==> config.mk <==
export PLATFORM = ihp-sg13g2
export DESIGN_NAME = vga_timing_gen
export DESIGN_NICKNAME = d
export VERILOG_FILES = /design/src/rtl/vga_timing_gen.sv
export SDC_FILE = /design/constraint.sdc
export NUM_CORES = 1
export LEC_CHECK = 0
export BUFFER_PORTS_ARGS = -buffer_cell sg13g2_buf_2
export CORE_ASPECT_RATIO = 1.2
export CORE_MARGIN = 24
export CORE_UTILIZATION = 45
export CTS_CLUSTER_SIZE = 7
export DETAILED_ROUTE_END_ITERATION = 10
export MAX_ROUTING_LAYER = Metal4
export PLACE_DENSITY = 0.76
export SYNTH_ARGS = -nofsm -noshare
export SYNTH_HDL_FRONTEND = slang
export SYNTH_SLANG_ARGS = --single-unit
==> constraint.sdc <==
create_clock -name clk_vga -period 2.2 [get_ports clk_vga]
set_input_delay 0.44 -clock clk_vga [delete_from_list [all_inputs] [get_ports clk_vga]]
set_output_delay 0.44 -clock clk_vga [all_outputs]
set_load 0.01 [all_outputs]
==> src/rtl/vga_timing_gen.sv <==
// vga_timing_gen: parametrised VGA sync/de/coordinate generator; define VGA_TIMING_FRAME_CNT_EN to add the frame_cnt output
module vga_timing_gen #(
  parameter int   H_VISIBLE = 640,
  parameter int   H_FP      = 16,
  parameter int   H_SYNC    = 64,
  parameter int   H_BP      = 80,
  parameter int   V_VISIBLE = 480,
  parameter int   V_FP      = 3,
  parameter int   V_SYNC    = 4,
  parameter int   V_BP      = 13,
  parameter logic HS_POL    = 1'b0,
  parameter logic VS_POL    = 1'b0,
  parameter int   CW        = 11
) (
  input  logic          clk_vga,
  input  logic          rst_n,
  input  logic          ce,
  output logic          hs,
  output logic          vs,
  output logic          de,
  output logic [CW-1:0] x,
  output logic [CW-1:0] y,
  output logic          line_start,
`ifdef VGA_TIMING_FRAME_CNT_EN
  output logic          frame_start,
  output logic [15:0]   frame_cnt
`else
  output logic          frame_start
`endif
);
  localparam int H_TOTAL = H_SYNC + H_BP + H_VISIBLE + H_FP;
  localparam int V_TOTAL = V_SYNC + V_BP + V_VISIBLE + V_FP;
  localparam int HA = H_SYNC + H_BP;
  localparam int HE = HA + H_VISIBLE;
  localparam int VA = V_SYNC + V_BP;
  localparam int VE = VA + V_VISIBLE;
  logic [CW-1:0] hc, vc, hc_n, vc_n;
  logic h_wrap, h_vis_n, v_vis_n, de_n, first_n;
  // next counter value and its decode; outputs are loaded from this so they track the counters
  always_comb begin
    h_wrap  = hc == CW'(H_TOTAL - 1);
    hc_n    = h_wrap ? '0 : hc + 1'b1;
    vc_n    = h_wrap ? ((vc == CW'(V_TOTAL - 1)) ? '0 : vc + 1'b1) : vc;
    h_vis_n = 32'(hc_n) >= HA && 32'(hc_n) < HE;
    v_vis_n = 32'(vc_n) >= VA && 32'(vc_n) < VE;
    de_n    = h_vis_n && v_vis_n;
    first_n = hc_n == '0;
  end
  // counters and registered outputs advance together on pixel-enable edges
  always_ff @(posedge clk_vga or negedge rst_n) begin
    if (!rst_n) begin
      hc          <= '0;
      vc          <= '0;
      hs          <= HS_POL;
      vs          <= VS_POL;
      de          <= 1'b0;
      x           <= '0;
      y           <= '0;
      line_start  <= 1'b0;
      frame_start <= 1'b0;
    end else if (ce) begin
      hc          <= hc_n;
      vc          <= vc_n;
      hs          <= (32'(hc_n) < H_SYNC) ? HS_POL : !HS_POL;
      vs          <= (32'(vc_n) < V_SYNC) ? VS_POL : !VS_POL;
      de          <= de_n;
      x           <= de_n ? hc_n - CW'(HA) : '0;
      y           <= v_vis_n ? vc_n - CW'(VA) : '0;
      line_start  <= first_n;
      frame_start <= first_n && vc_n == '0;
    end
  end
`ifdef VGA_TIMING_FRAME_CNT_EN
  // counts frame_start rising into the held pixel; wraps naturally at 16 bits
  always_ff @(posedge clk_vga or negedge rst_n) begin
    if (!rst_n) frame_cnt <= '0;
    else if (ce && first_n && vc_n == '0) frame_cnt <= frame_cnt + 16'd1;
  end
`endif
endmodule

Yosys cells after proc, flatten, opt, wreduce, memory -nomap -nowiden
Index checks and enable logic that the tools add are counted.
{ "word_totals": {"ff_bits": 49, "inputBits": 3, "output_inout_bits": 27, "word_cells": 34} }
{ "op_classes": {"add_sub_neg": 4, "magnitude_cmp": 6, "n_eq_ne": 2, "n_mux": 7, "n_reduce_logical": 6} }
{ "ops": {"columns": ["op", "n"], "rows": [
  ["$mux 11", 5],
  ["$add 11x1->11 const B", 2],
  ["$logic_not 11->1", 2],
  ["$eq 11x10->1 const B", 1],
  ["$eq 11x9->1 const B", 1],
  ["$ge 11x5->1 const B", 1],
  ["$ge 11x8->1 const B", 1],
  ["$lt 11x10->1 const B", 1],
  ["$lt 11x3->1 const B", 1],
  ["$lt 11x7->1 const B", 1],
  ["$lt 11x9->1 const B", 1],
  ["$sub 11x5->11 const B", 1],
  ["$sub 11x8->11 const B", 1],
  ["$logic_and 1x1->1", 4],
  ["$mux 1", 2]
]} }

Logic depth before layout (Yosys ltp)
Gate-level depths: netlist (run 1).
{ "logic_depth": {"depth_word": 7, "mapped_depth": 12, "mapped_depth_nobuf": 7} }

Worst setup path after synthesis (run 1)
OpenSTA, ideal clock, no wires.
{ "synth_timing": {"path_type": "register to register", "start": "reg hc[0]", "end": "reg x[1]", "setup_time_ns": 0.122, "t_arrival_ns": 1.532, "t_required_ns": 2.078, "path_slack_ns": 0.545, "stages_incl_launch_ff": 13, "path_buffers": 5, "period_less_slack_ns": 1.655, "path_cell_list": "dfrbpq_1 -> buf_16 -> nand4_1 -> buf_4 -> or4_1 -> buf_2 -> mux2_1 -> a22oi_1 -> buf_4 -> mux2_2 -> nand4_1 -> buf_4 -> o21ai_1"} }
{ "synth_between": {"elab_chain_cells": 6, "elab_cells_between_ends": 13, "cone_classes": "2 x add/sub; 4 x order compare; 1 x eq/ne; 3 x mux; 3 x reduce/logical"} }
{ "synth_lines": {"columns": ["element", "line_no", "rtl"], "rows": [
  ["start, declared", "37", "logic [CW-1:0] hc, vc, hc_n, vc_n;"],
  ["start signal, assigned", "62", "hc <= hc_n;"],
  ["$add 11x1->11 or $eq 11x10->1 (tied branches)", "42, 41", null],
  ["$mux 11, on equally long branches", "42, 43", null],
  ["$ge 11x8->1, or another cell as far along", "44", "h_vis_n = 32'(hc_n) >= HA && 32'(hc_n) < HE;"],
  ["$logic_and 1x1->1, on equally long branches", "44, 45", null],
  ["$logic_and 1x1->1", "46", "de_n = h_vis_n && v_vis_n;"],
  ["$mux 11 (*)", "67", "x <= de_n ? hc_n - CW'(HA) : '0;"],
  ["end signal, assigned", "67", null],
  ["end, declared", "21", "output logic [CW-1:0] x,"]
]} }
Every way passes the cells marked *; elsewhere a longest branch is shown, timed or not.
A chain may end at the register's enable or synchronous reset.

Final worst setup path (run 1)
{ "layout_timing": {"start": "reg hc[1]", "end": "reg x[8]"} }
The elaborated chain is that of the path after synthesis.

==> metrics, run 1 <==
Worst Setup Start Kind=register; TritonRoute pass-1 iters=4; fillers=between 600 and 700; iteration-0 DRC count of the detailed router=201; CTS clk-pin slew, worst paths=approximately 0.050 ns; Peak VDD IR=between 4000 and 5000 uV; synth top area cells=dfrbpq_1 45%, o21ai_1 7.8%, xnor2_1 6.7%, nand2b_1 4.3%, nand3_1 3.6%; CTS Buf Count=9; flop2flop setup slack=0.22 ns; Pleak=between 300 and 400 nW; IO Pins=30; synthesized flop and latch total=46; first-pass GRT wire length=14,350 um; Req. time, crit path=2.29 ns; layout cell share with drive strength beyond 1=11.86%; H-tree depth=3; DRT Metal2 WL=between 4000 and 5000 um; Final Critical Period=1.977 ns; sequential share of the synthesized area=approximately 45%; Metal4 WL=~260 um; CTS max path bufs=2; Min-Delay Path Class=register to register; Residual DRC=0; max_cap viols=0; # Post-CTS Setup Buffers=0; CTS resizes=0; final slew viol count=0; crit-path cells=nand4_1, or4_1, o21ai_1, mux2_2, mux2_2, nand4_1, buf_2, o21ai_1; DRT antenna net count=0; Setup crit end kind=register; largest net degree at the start of global routing=9; Pwr Density=401.3 nW/um^2; Root Buffer=buf_4; TAP cells=0; Crit path largest cell delay=about 0.36 ns; Netlist cell types=33; hold depth=2; post-DP HPWL=6748 um; CP delay by family, top=simple AND/OR/NAND/NOR gates; Starting Density=47.60%; Syn Inst Count=~320; port bufs=26; # nets final=357; endpoints failing setup=0; period utilisation layout=89.86%; CP arrival=2.07 ns; reg-to-reg startpoint=hc[1]; total power draw=2.120 mW; FP Rows=29; Core Region=approximately 11,000 um^2; Die Span Y=163.6 um; Max Freq=approximately 0.51 GHz; routed wl Metal3=3577 um; status=completed; global-route congestion overflow total=0; die area=~24,000 um^2; vias per inst=6.610; Most used DFF post-synth=dfrbpq_1; DP Area=5142 um^2; Crit path depth=8; Max-slew headroom=a little over four fifths; final instance area=~5300 um^2; Final Hold Viols=0; Clock Sinks=46; top-area cell type share of the netlist area=44.98%; TritonCTS clock tree=done; Worst-Margin Slew=just under 0.4 ns; DR top layer=Metal4; syn_area_per_cell=15.85 um^2; worst r2r path cells=8; WP buf/inv=1; hold path startpoint=line_start; skew final=roughly 0.0077 ns; Hold EP=line_start; ant diodes=0; Setup crit start=hc[1]; Synth area leader=dfrbpq_1; Crit-path slowest cell=or4_1; die width=144.3 um; total track usage=about 7.2%; Vias=around 2,300; hold_buf cts=0; setup TNS=0 ns; final wirelength=8594 um; Cell Area, Synth=5010 um^2; Crit Path Category=register to register; vias in the first global route=approximately 2,400; max-fanout violation count=0; P&R area growth vs syn=5.469%; largest fanout on the critical path=8; routed len/inst=roughly 24 um; unrepaired setup endpoints after global routing=no; initial antenna violation count=0; worst reg2reg endpoint=x[8]; Hold WS=0.2922 ns; YS warnings=1; Clk Latency, worst-skew pair=about 0.23 ns; GP Congestion=0.6049
registers in the layout, summed over array words and instances (netlist names):
register	flops
frame_start	1
hc	11
vs	1
x	10
line_start	1
vc	11
y	9
de	1
hs	1
cell usage after synthesis, types with 4 or more instances:
cell / n
nor2_1: 18
and2_1: 7
a21o_1: 5
dfrbpq_1: 46
buf_1: 13
nand2_1: 22
xor2_1: 5
a21oi_1: 10
xnor2_1: 23
buf_2: 8
o21ai_1: 43
nand3_1: 20
or2_1: 5
nand2b_1: 24
buf_4: 6
mux2_2: 4
inv_1: 9
mux2_1: 4
nor4_1: 4
and3_1: 4
nor3_1: 8
nand4_1: 8
power breakdown:
group / internal, mW / switching, mW
logic: 0.180 / 0.230
registers: 1.30 / 0.0835
clock network: 0.153 / 0.172
total: 1.63 / 0.485
placed cells by master, fill, tap and decap left out, types with 5 or more instances in the layout:
master | Yosys | final
or2_1 | 5 | 5
inv_1 | 9 | 11
a21oi_1 | 10 | 10
buf_1 | 13 | 27
and2_1 | 7 | 7
dfrbpq_1 | 46 | 46
o21ai_1 | 43 | 43
nand3_1 | 20 | 20
buf_2 | 8 | 27
nand2b_1 | 24 | 24
buf_4 | 6 | 9
a21o_1 | 5 | 5
nand2_1 | 22 | 22
xnor2_1 | 23 | 23
nand4_1 | 8 | 8
nor3_1 | 8 | 8
nor2_1 | 18 | 18
xor2_1 | 5 | 5
final cells by class:
| type | instances | area (um^2) | share of cell area (%) |
|---|---|---|---|
| Sequential cell | 46 | 2253 | 42.65 |
| Multi-Input combinational cell | 231 | 2377 | 44.99 |
| Inverter | 9 | 48.99 | 0.9272 |
| Clock inverter | 2 | 10.89 | 0.2060 |
| Timing Repair Buffer | 54 | 440.9 | 8.345 |
| Tie cell | 3 | 21.77 | 0.4121 |
| Clock buffer | 9 | 130.6 | 2.473 |
stage by stage:
step / std cells / setup WS (ns) / utilization [%]
finish: 354 / 0.2231 / 50.21
global route: 354 / 0.06496 / 50.21
CTS: 354 / 0.2302 / 50.21
detailed placement: 343 / 0.2559 / 48.86
global placement: 343 / 0.3557 / 48.86
floorplan: 318 / 0.5454 / -
worst register-to-register path, stage by stage, from the launching register on:
cell	delay (ns)
dfrbpq_1	0.27
nand4_1	0.27
or4_1	0.36
o21ai_1	0.19
mux2_2	0.17
mux2_2	0.12
nand4_1	0.19
buf_2	0.18
o21ai_1	0.10
how the worst max path moves through the flow:
stage | to | slack [ns]
2_1_floorplan | x[1] | 0.55
3_3_place_gp | y[1] | 0.36
3_5_place_dp | y[7] | 0.26
4_1_cts | y[5] | 0.23
5_1_grt | y[3] | 0.06
6_report | x[8] | 0.22
layer usage:
| metal | up-vias | track usage [%] |
|---|---|---|
| Metal2 | 1103 | 13.88 |
| Metal4 | 0 | 0 |
| Metal1 | 1183 | - |
| Metal5 | - | - |
| Metal3 | 54 | 7.636 |
kinds of logic after synthesis:
| family | synth area share (%) |
|---|---|
| and+or+nand+nor | 24.77 |
| AOI/OAI and AO/OA | 11.52 |
| DFF | 44.98 |
| buffers and inverters | 7.425 |
| xor gates and xnor gates | 8.113 |
| muxes | 3.042 |
| other | 0.1449 |
No activity file was read; power rests on OpenSTA's default activity.
==> run 2: changes to the inputs <==
--- a/config.mk
+++ b/config.mk
@@ -6,7 +6,7 @@
 export NUM_CORES = 1
 export LEC_CHECK = 0
 export BUFFER_PORTS_ARGS = -buffer_cell sg13g2_buf_2
-export CORE_ASPECT_RATIO = 1.2
+export CORE_ASPECT_RATIO = 0.8
 export CORE_MARGIN = 24
 export CORE_UTILIZATION = 45
 export CTS_CLUSTER_SIZE = 7
==> run 2 against run 1 <==
  * Routed wire length increased by 1.2%
  * Total power rose by 0.62%
  * Global-route usage rose by 0.066 points
  * Non-clock buffer count up 2
  * Count of clock-buffer cells in the layout unchanged
  * Critical path type unchanged
  * Highest routed layer unchanged
==> metrics, run 2 (same netlist as run 1, synthesis figures left out) <==
status=completed; CTS max path bufs=2; Pleak=361.9 nW; largest registers=hc (11), vc (11), x (10); TAP cells=0; Max Freq=0.4810 GHz; Root Buffer=buf_4; Core Region=10,670 um^2; Die Span Y=roughly 140 um; first-pass GRT wire length=about 15,000 um; TritonCTS clock tree=done; FP Rows=24; endpoints failing setup=0; final slew viol count=0; CP arrival=about 2.2 ns; hold_buf cts=0; IO Pins=30; Min-Delay Path Class=register to register; Worst-Margin Slew=0.3274 ns; Residual DRC=0; pre-CTS setup slack=0.1530 ns; H-tree depth=3; CTS clk-pin slew, worst paths=0.05 ns; # Post-CTS Setup Buffers=0; GP Congestion=0.5770; CTS resizes=0; Worst Slack Setup Final=0.1211 ns; vias in the first global route=2,433; global-route congestion overflow total=0; Final Critical Period=a little over 2 ns; hold depth=2; CTS Buf Count=9; unrepaired setup endpoints after global routing=no; commonest non-fill, non-tap cells in the layout=46 x dfrbpq_1, 43 x o21ai_1, 30 x buf_1; period utilisation layout=94.49%; setup TNS=0 ns; iteration-0 DRC count of the detailed router=151; Vias=2,288; final instance area=5296 um^2; Setup crit end kind=register; max_cap viols=0; worst r2r path cells=8; largest net degree at the start of global routing=9; layout cell share with drive strength beyond 1=11.52%; post-DP HPWL=between 6000 and 7000 um; Placed Instances=approximately 350; reg-to-reg startpoint=hc[1]; Crit Path Category=register to register; fin util=49.64%; P&R area growth vs syn=5.723%; max-fanout violation count=0; Max-slew headroom=86.94%; Worst Setup Start Kind=register; # nets final=359; vias per inst=6.427; ant diodes=0; final wirelength=8698 um; DRT antenna net count=0; Peak VDD IR=6332 uV; die width=166.0 um; TritonRoute pass-1 iters=4; initial antenna violation count=0; DP Area=between 5000 and 6000 um^2; hold path startpoint=y[6]; Starting Density=46.96%; Req. time, crit path=about 2.3 ns; Pwr Density=402.8 nW/um^2; largest fanout on the critical path=8; Setup crit start=hc[1]; flop2flop setup slack=0.12 ns; commonest non-fill, non-tap cell in the layout=dfrbpq_1; Final Hold Viols=0; Clock Sinks=46; routed len/inst=24.43 um; total track usage=7.287%; Clk Latency, worst-skew pair=0.23 ns; die area=23,630 um^2; skew final=0.005301 ns; Post-Layout Cell Count=356; port bufs=26
run 2: area by class of cell:
cell class	instances	area, um^2
tie	3	21.77
fill	613	5372
multi-input combinational	231	2377
inverter	9	48.99
timing repair buffer	56	453.6
sequential	46	2253
clock inverter	2	10.89
clock buffer	9	130.6
run 2: routing by layer:
metal   global-route usage (%)  vias to the layer above  routed length (um)
Metal4                 0.01944                        0                 254
Metal2                   12.33                     1050                4130
Metal3                   8.946                       56                4313
Metal5                       -                        -                   0
Metal1                       -                     1182                   -
run 2: power by group:
part	switching (mW)	internal (mW)
combinational	0.240	0.180
sequential	0.0829	1.30
clock	0.176	0.153
total	0.499	1.63
run 2: worst max-delay path, stage by stage, from the launching register on:
cell      delay [ns]
dfrbpq_1        0.27
nand4_1         0.29
or4_1           0.35
o21ai_1         0.19
mux2_2          0.17
mux2_2          0.12
nand4_1         0.24
buf_1           0.20
o21ai_1         0.12
run 2: metrics by stage:
| stage | power, mW | hold WS, ns |
|---|---|---|
| 2_1_floorplan | 1.749 | 0.2685 |
| 3_3_place_gp | 1.801 | 0.2803 |
| 3_5_place_dp | 1.817 | 0.2802 |
| 4_1_cts | 2.143 | 0.2938 |
| 5_1_grt | 2.234 | 0.3055 |
| 6_report | 2.133 | 0.2910 |
run 2: final timing paths:
check | end
max | x[2]
min | y[6]
max reg2reg | x[2]
min reg2reg | y[6]
max in group asynchronous | hc[6]
min in group asynchronous | vc[7]
==> run 3: changes to the inputs <==
--- a/config.mk
+++ b/config.mk
@@ -7,8 +7,9 @@
 export LEC_CHECK = 0
 export BUFFER_PORTS_ARGS = -buffer_cell sg13g2_buf_2
 export CORE_ASPECT_RATIO = 0.8
-export CORE_MARGIN = 24
+export CORE_MARGIN = 22
 export CORE_UTILIZATION = 45
+export CTS_CLUSTER_DIAMETER = 150
 export CTS_CLUSTER_SIZE = 7
 export DETAILED_ROUTE_END_ITERATION = 10
 export MAX_ROUTING_LAYER = Metal4
==> run 3 against run 2 <==
  * Critical endpoint is now x[3]
  * Worst setup slack better by 0.065 ns
  * Cell area unchanged
  * Sequential power barely moved
  * Register-to-register slack gained 0.06 ns
  * Fmax rose by 3.2%
  * Via count is 1.0% lower
  * Die area down 5.2%
  * Hold slack got worse by 0.0021 ns
  * Final cell count stayed put
  * First-iteration DRC count down 22%
==> metrics, run 3 (same netlist as run 1, synthesis figures left out) <==
final wirelength=between 8000 and 9000 um; Req. time, crit path=between 2 and 2.5 ns; Worst Setup Start Kind=register; total power draw=between 2 and 2.5 mW; Min-Delay Path Class=register to register; Residual DRC=0; Crit Path Category=register to register; Max-slew headroom=87.00%; Worst-Margin Slew=0.3260 ns; post-DP HPWL=6556 um; largest fanout on the critical path=8; GP Congestion=0.5879; die area=22,410 um^2; commonest non-fill, non-tap cells in the layout=46 x dfrbpq_1, 43 x o21ai_1, 30 x buf_1; IO Pins=30; skew final=between 0.005 and 0.006 ns; final slew viol count=0; TritonCTS clock tree=done; Clock power frac=approximately 16%; Die Span Y=138.4 um; largest net degree at the start of global routing=9; status=completed; Clk Latency, worst-skew pair=0.24 ns; Vias=2,265; ant diodes=0; port bufs=26; TAP cells=0; Root Buffer=buf_4; Starting Density=roughly 47%; iteration-0 DRC count of the detailed router=118; layout cell share with drive strength beyond 1=11.52%; global-route congestion overflow total=0; CTS max path bufs=2; P&R area growth vs syn=5.723%; CTS Buf Count=9; Clock Sinks=46; Setup crit end kind=register; Core Region=10,670 um^2; Sw Ratio=23.15%; Final Critical Period=2.014 ns; die width=162.0 um; DRT antenna net count=0; first-pass GRT wire length=13,720 um; Pleak=357.6 nW; part of the power in combinational logic=19.3%; vias in the first global route=2,373; Peak VDD IR=~9200 uV; fillers=623; max-fanout violation count=0; CP arrival=2.12 ns; Final Hold Viols=0; H-tree depth=3; # Post-CTS Setup Buffers=0; setup TNS=0 ns; total track usage=between 7 and 8%; FP Rows=24; fin util=roughly half; CTS clk-pin slew, worst paths=0.05 ns; initial antenna violation count=0; Max Freq=0.4965 GHz; vias per inst=6.362; P_int=1.634 mW; period utilisation layout=91.55%; TritonRoute pass-1 iters=4; endpoints failing setup=0; routed len/inst=~24 um; hold_buf cts=0; largest registers=hc (11), vc (11), x (10); Sw Pwr=0.4924 mW; Seq pwr share=between 60% and 70%; unrepaired setup endpoints after global routing=no; commonest non-fill, non-tap cell in the layout=dfrbpq_1; Pwr Density=401.6 nW/um^2; max_cap viols=0; # nets final=359; CTS resizes=0
## run 3: cell counts in the layout (fill, tap and decap cells not counted)
No cell type changed its count.
## run 3: worst max-delay path, stage by stage (launching register included)
cell,delay [ns]
dfrbpq_1,0.27
nand4_1,0.27
or4_1,0.35
o21ai_1,0.18
mux2_2,0.17
mux2_2,0.12
nand4_1,0.21
buf_1,0.20
o21ai_1,0.12
## run 3: cell type report
type / instances / area (um^2) / area share (%)
sequential: 46 / 2253 / 42.55
timing repair buffer: 56 / 453.6 / 8.565
tie: 3 / 21.77 / 0.4111
inverter: 9 / 48.99 / 0.9250
clock buffer: 9 / 130.6 / 2.467
clock inverter: 2 / 10.89 / 0.2055
multi-input combinational: 231 / 2377 / 44.88
## run 3: stage by stage
stage	hold slack [ns]	setup WS, ns	cell area [um^2]	instances
2_1_floorplan	0.2685	0.5454	5024	318
3_3_place_gp	0.2786	0.3134	5155	345
6_report	0.2889	0.1859	5296	356
4_1_cts	0.2943	0.2063	5296	356
5_1_grt	0.3116	0.01972	5296	356
3_5_place_dp	0.2810	0.2196	5155	345
## run 3: per-layer routing
layer / vias up / global-route usage [%] / wire length (um)
Metal5: - / - / 0
Metal4: 0 / 0 / 204
Metal3: 51 / 9.683 / 4172
Metal2: 1029 / 11.36 / 3993
Metal1: 1185 / - / -
## run 3: worst paths after layout
path | start | endpoint | slack, ns | cells past startpoint
min in group asynchronous | rst_n | hc[9] | 0.42 | 1
worst max register to register | hc[1] | x[3] | 0.19 | 8
worst max-delay path | hc[1] | x[3] | 0.19 | 8
worst min register to register | y[2] | y[2] | 0.29 | 2
max in group asynchronous | rst_n | y[3] | 1.26 | 3
worst min-delay path | y[2] | y[2] | 0.29 | 2
## run 3: power by group through the flow
stage / clock, mW / combinational (mW) / sequential (mW)
3_3_place_gp: 0 / 0.403 / 1.39
2_1_floorplan: 0 / 0.374 / 1.37
3_5_place_dp: 0 / 0.407 / 1.40
4_1_cts: 0.340 / 0.411 / 1.38
5_1_grt: 0.371 / 0.458 / 1.40
6_report: 0.331 / 0.411 / 1.38
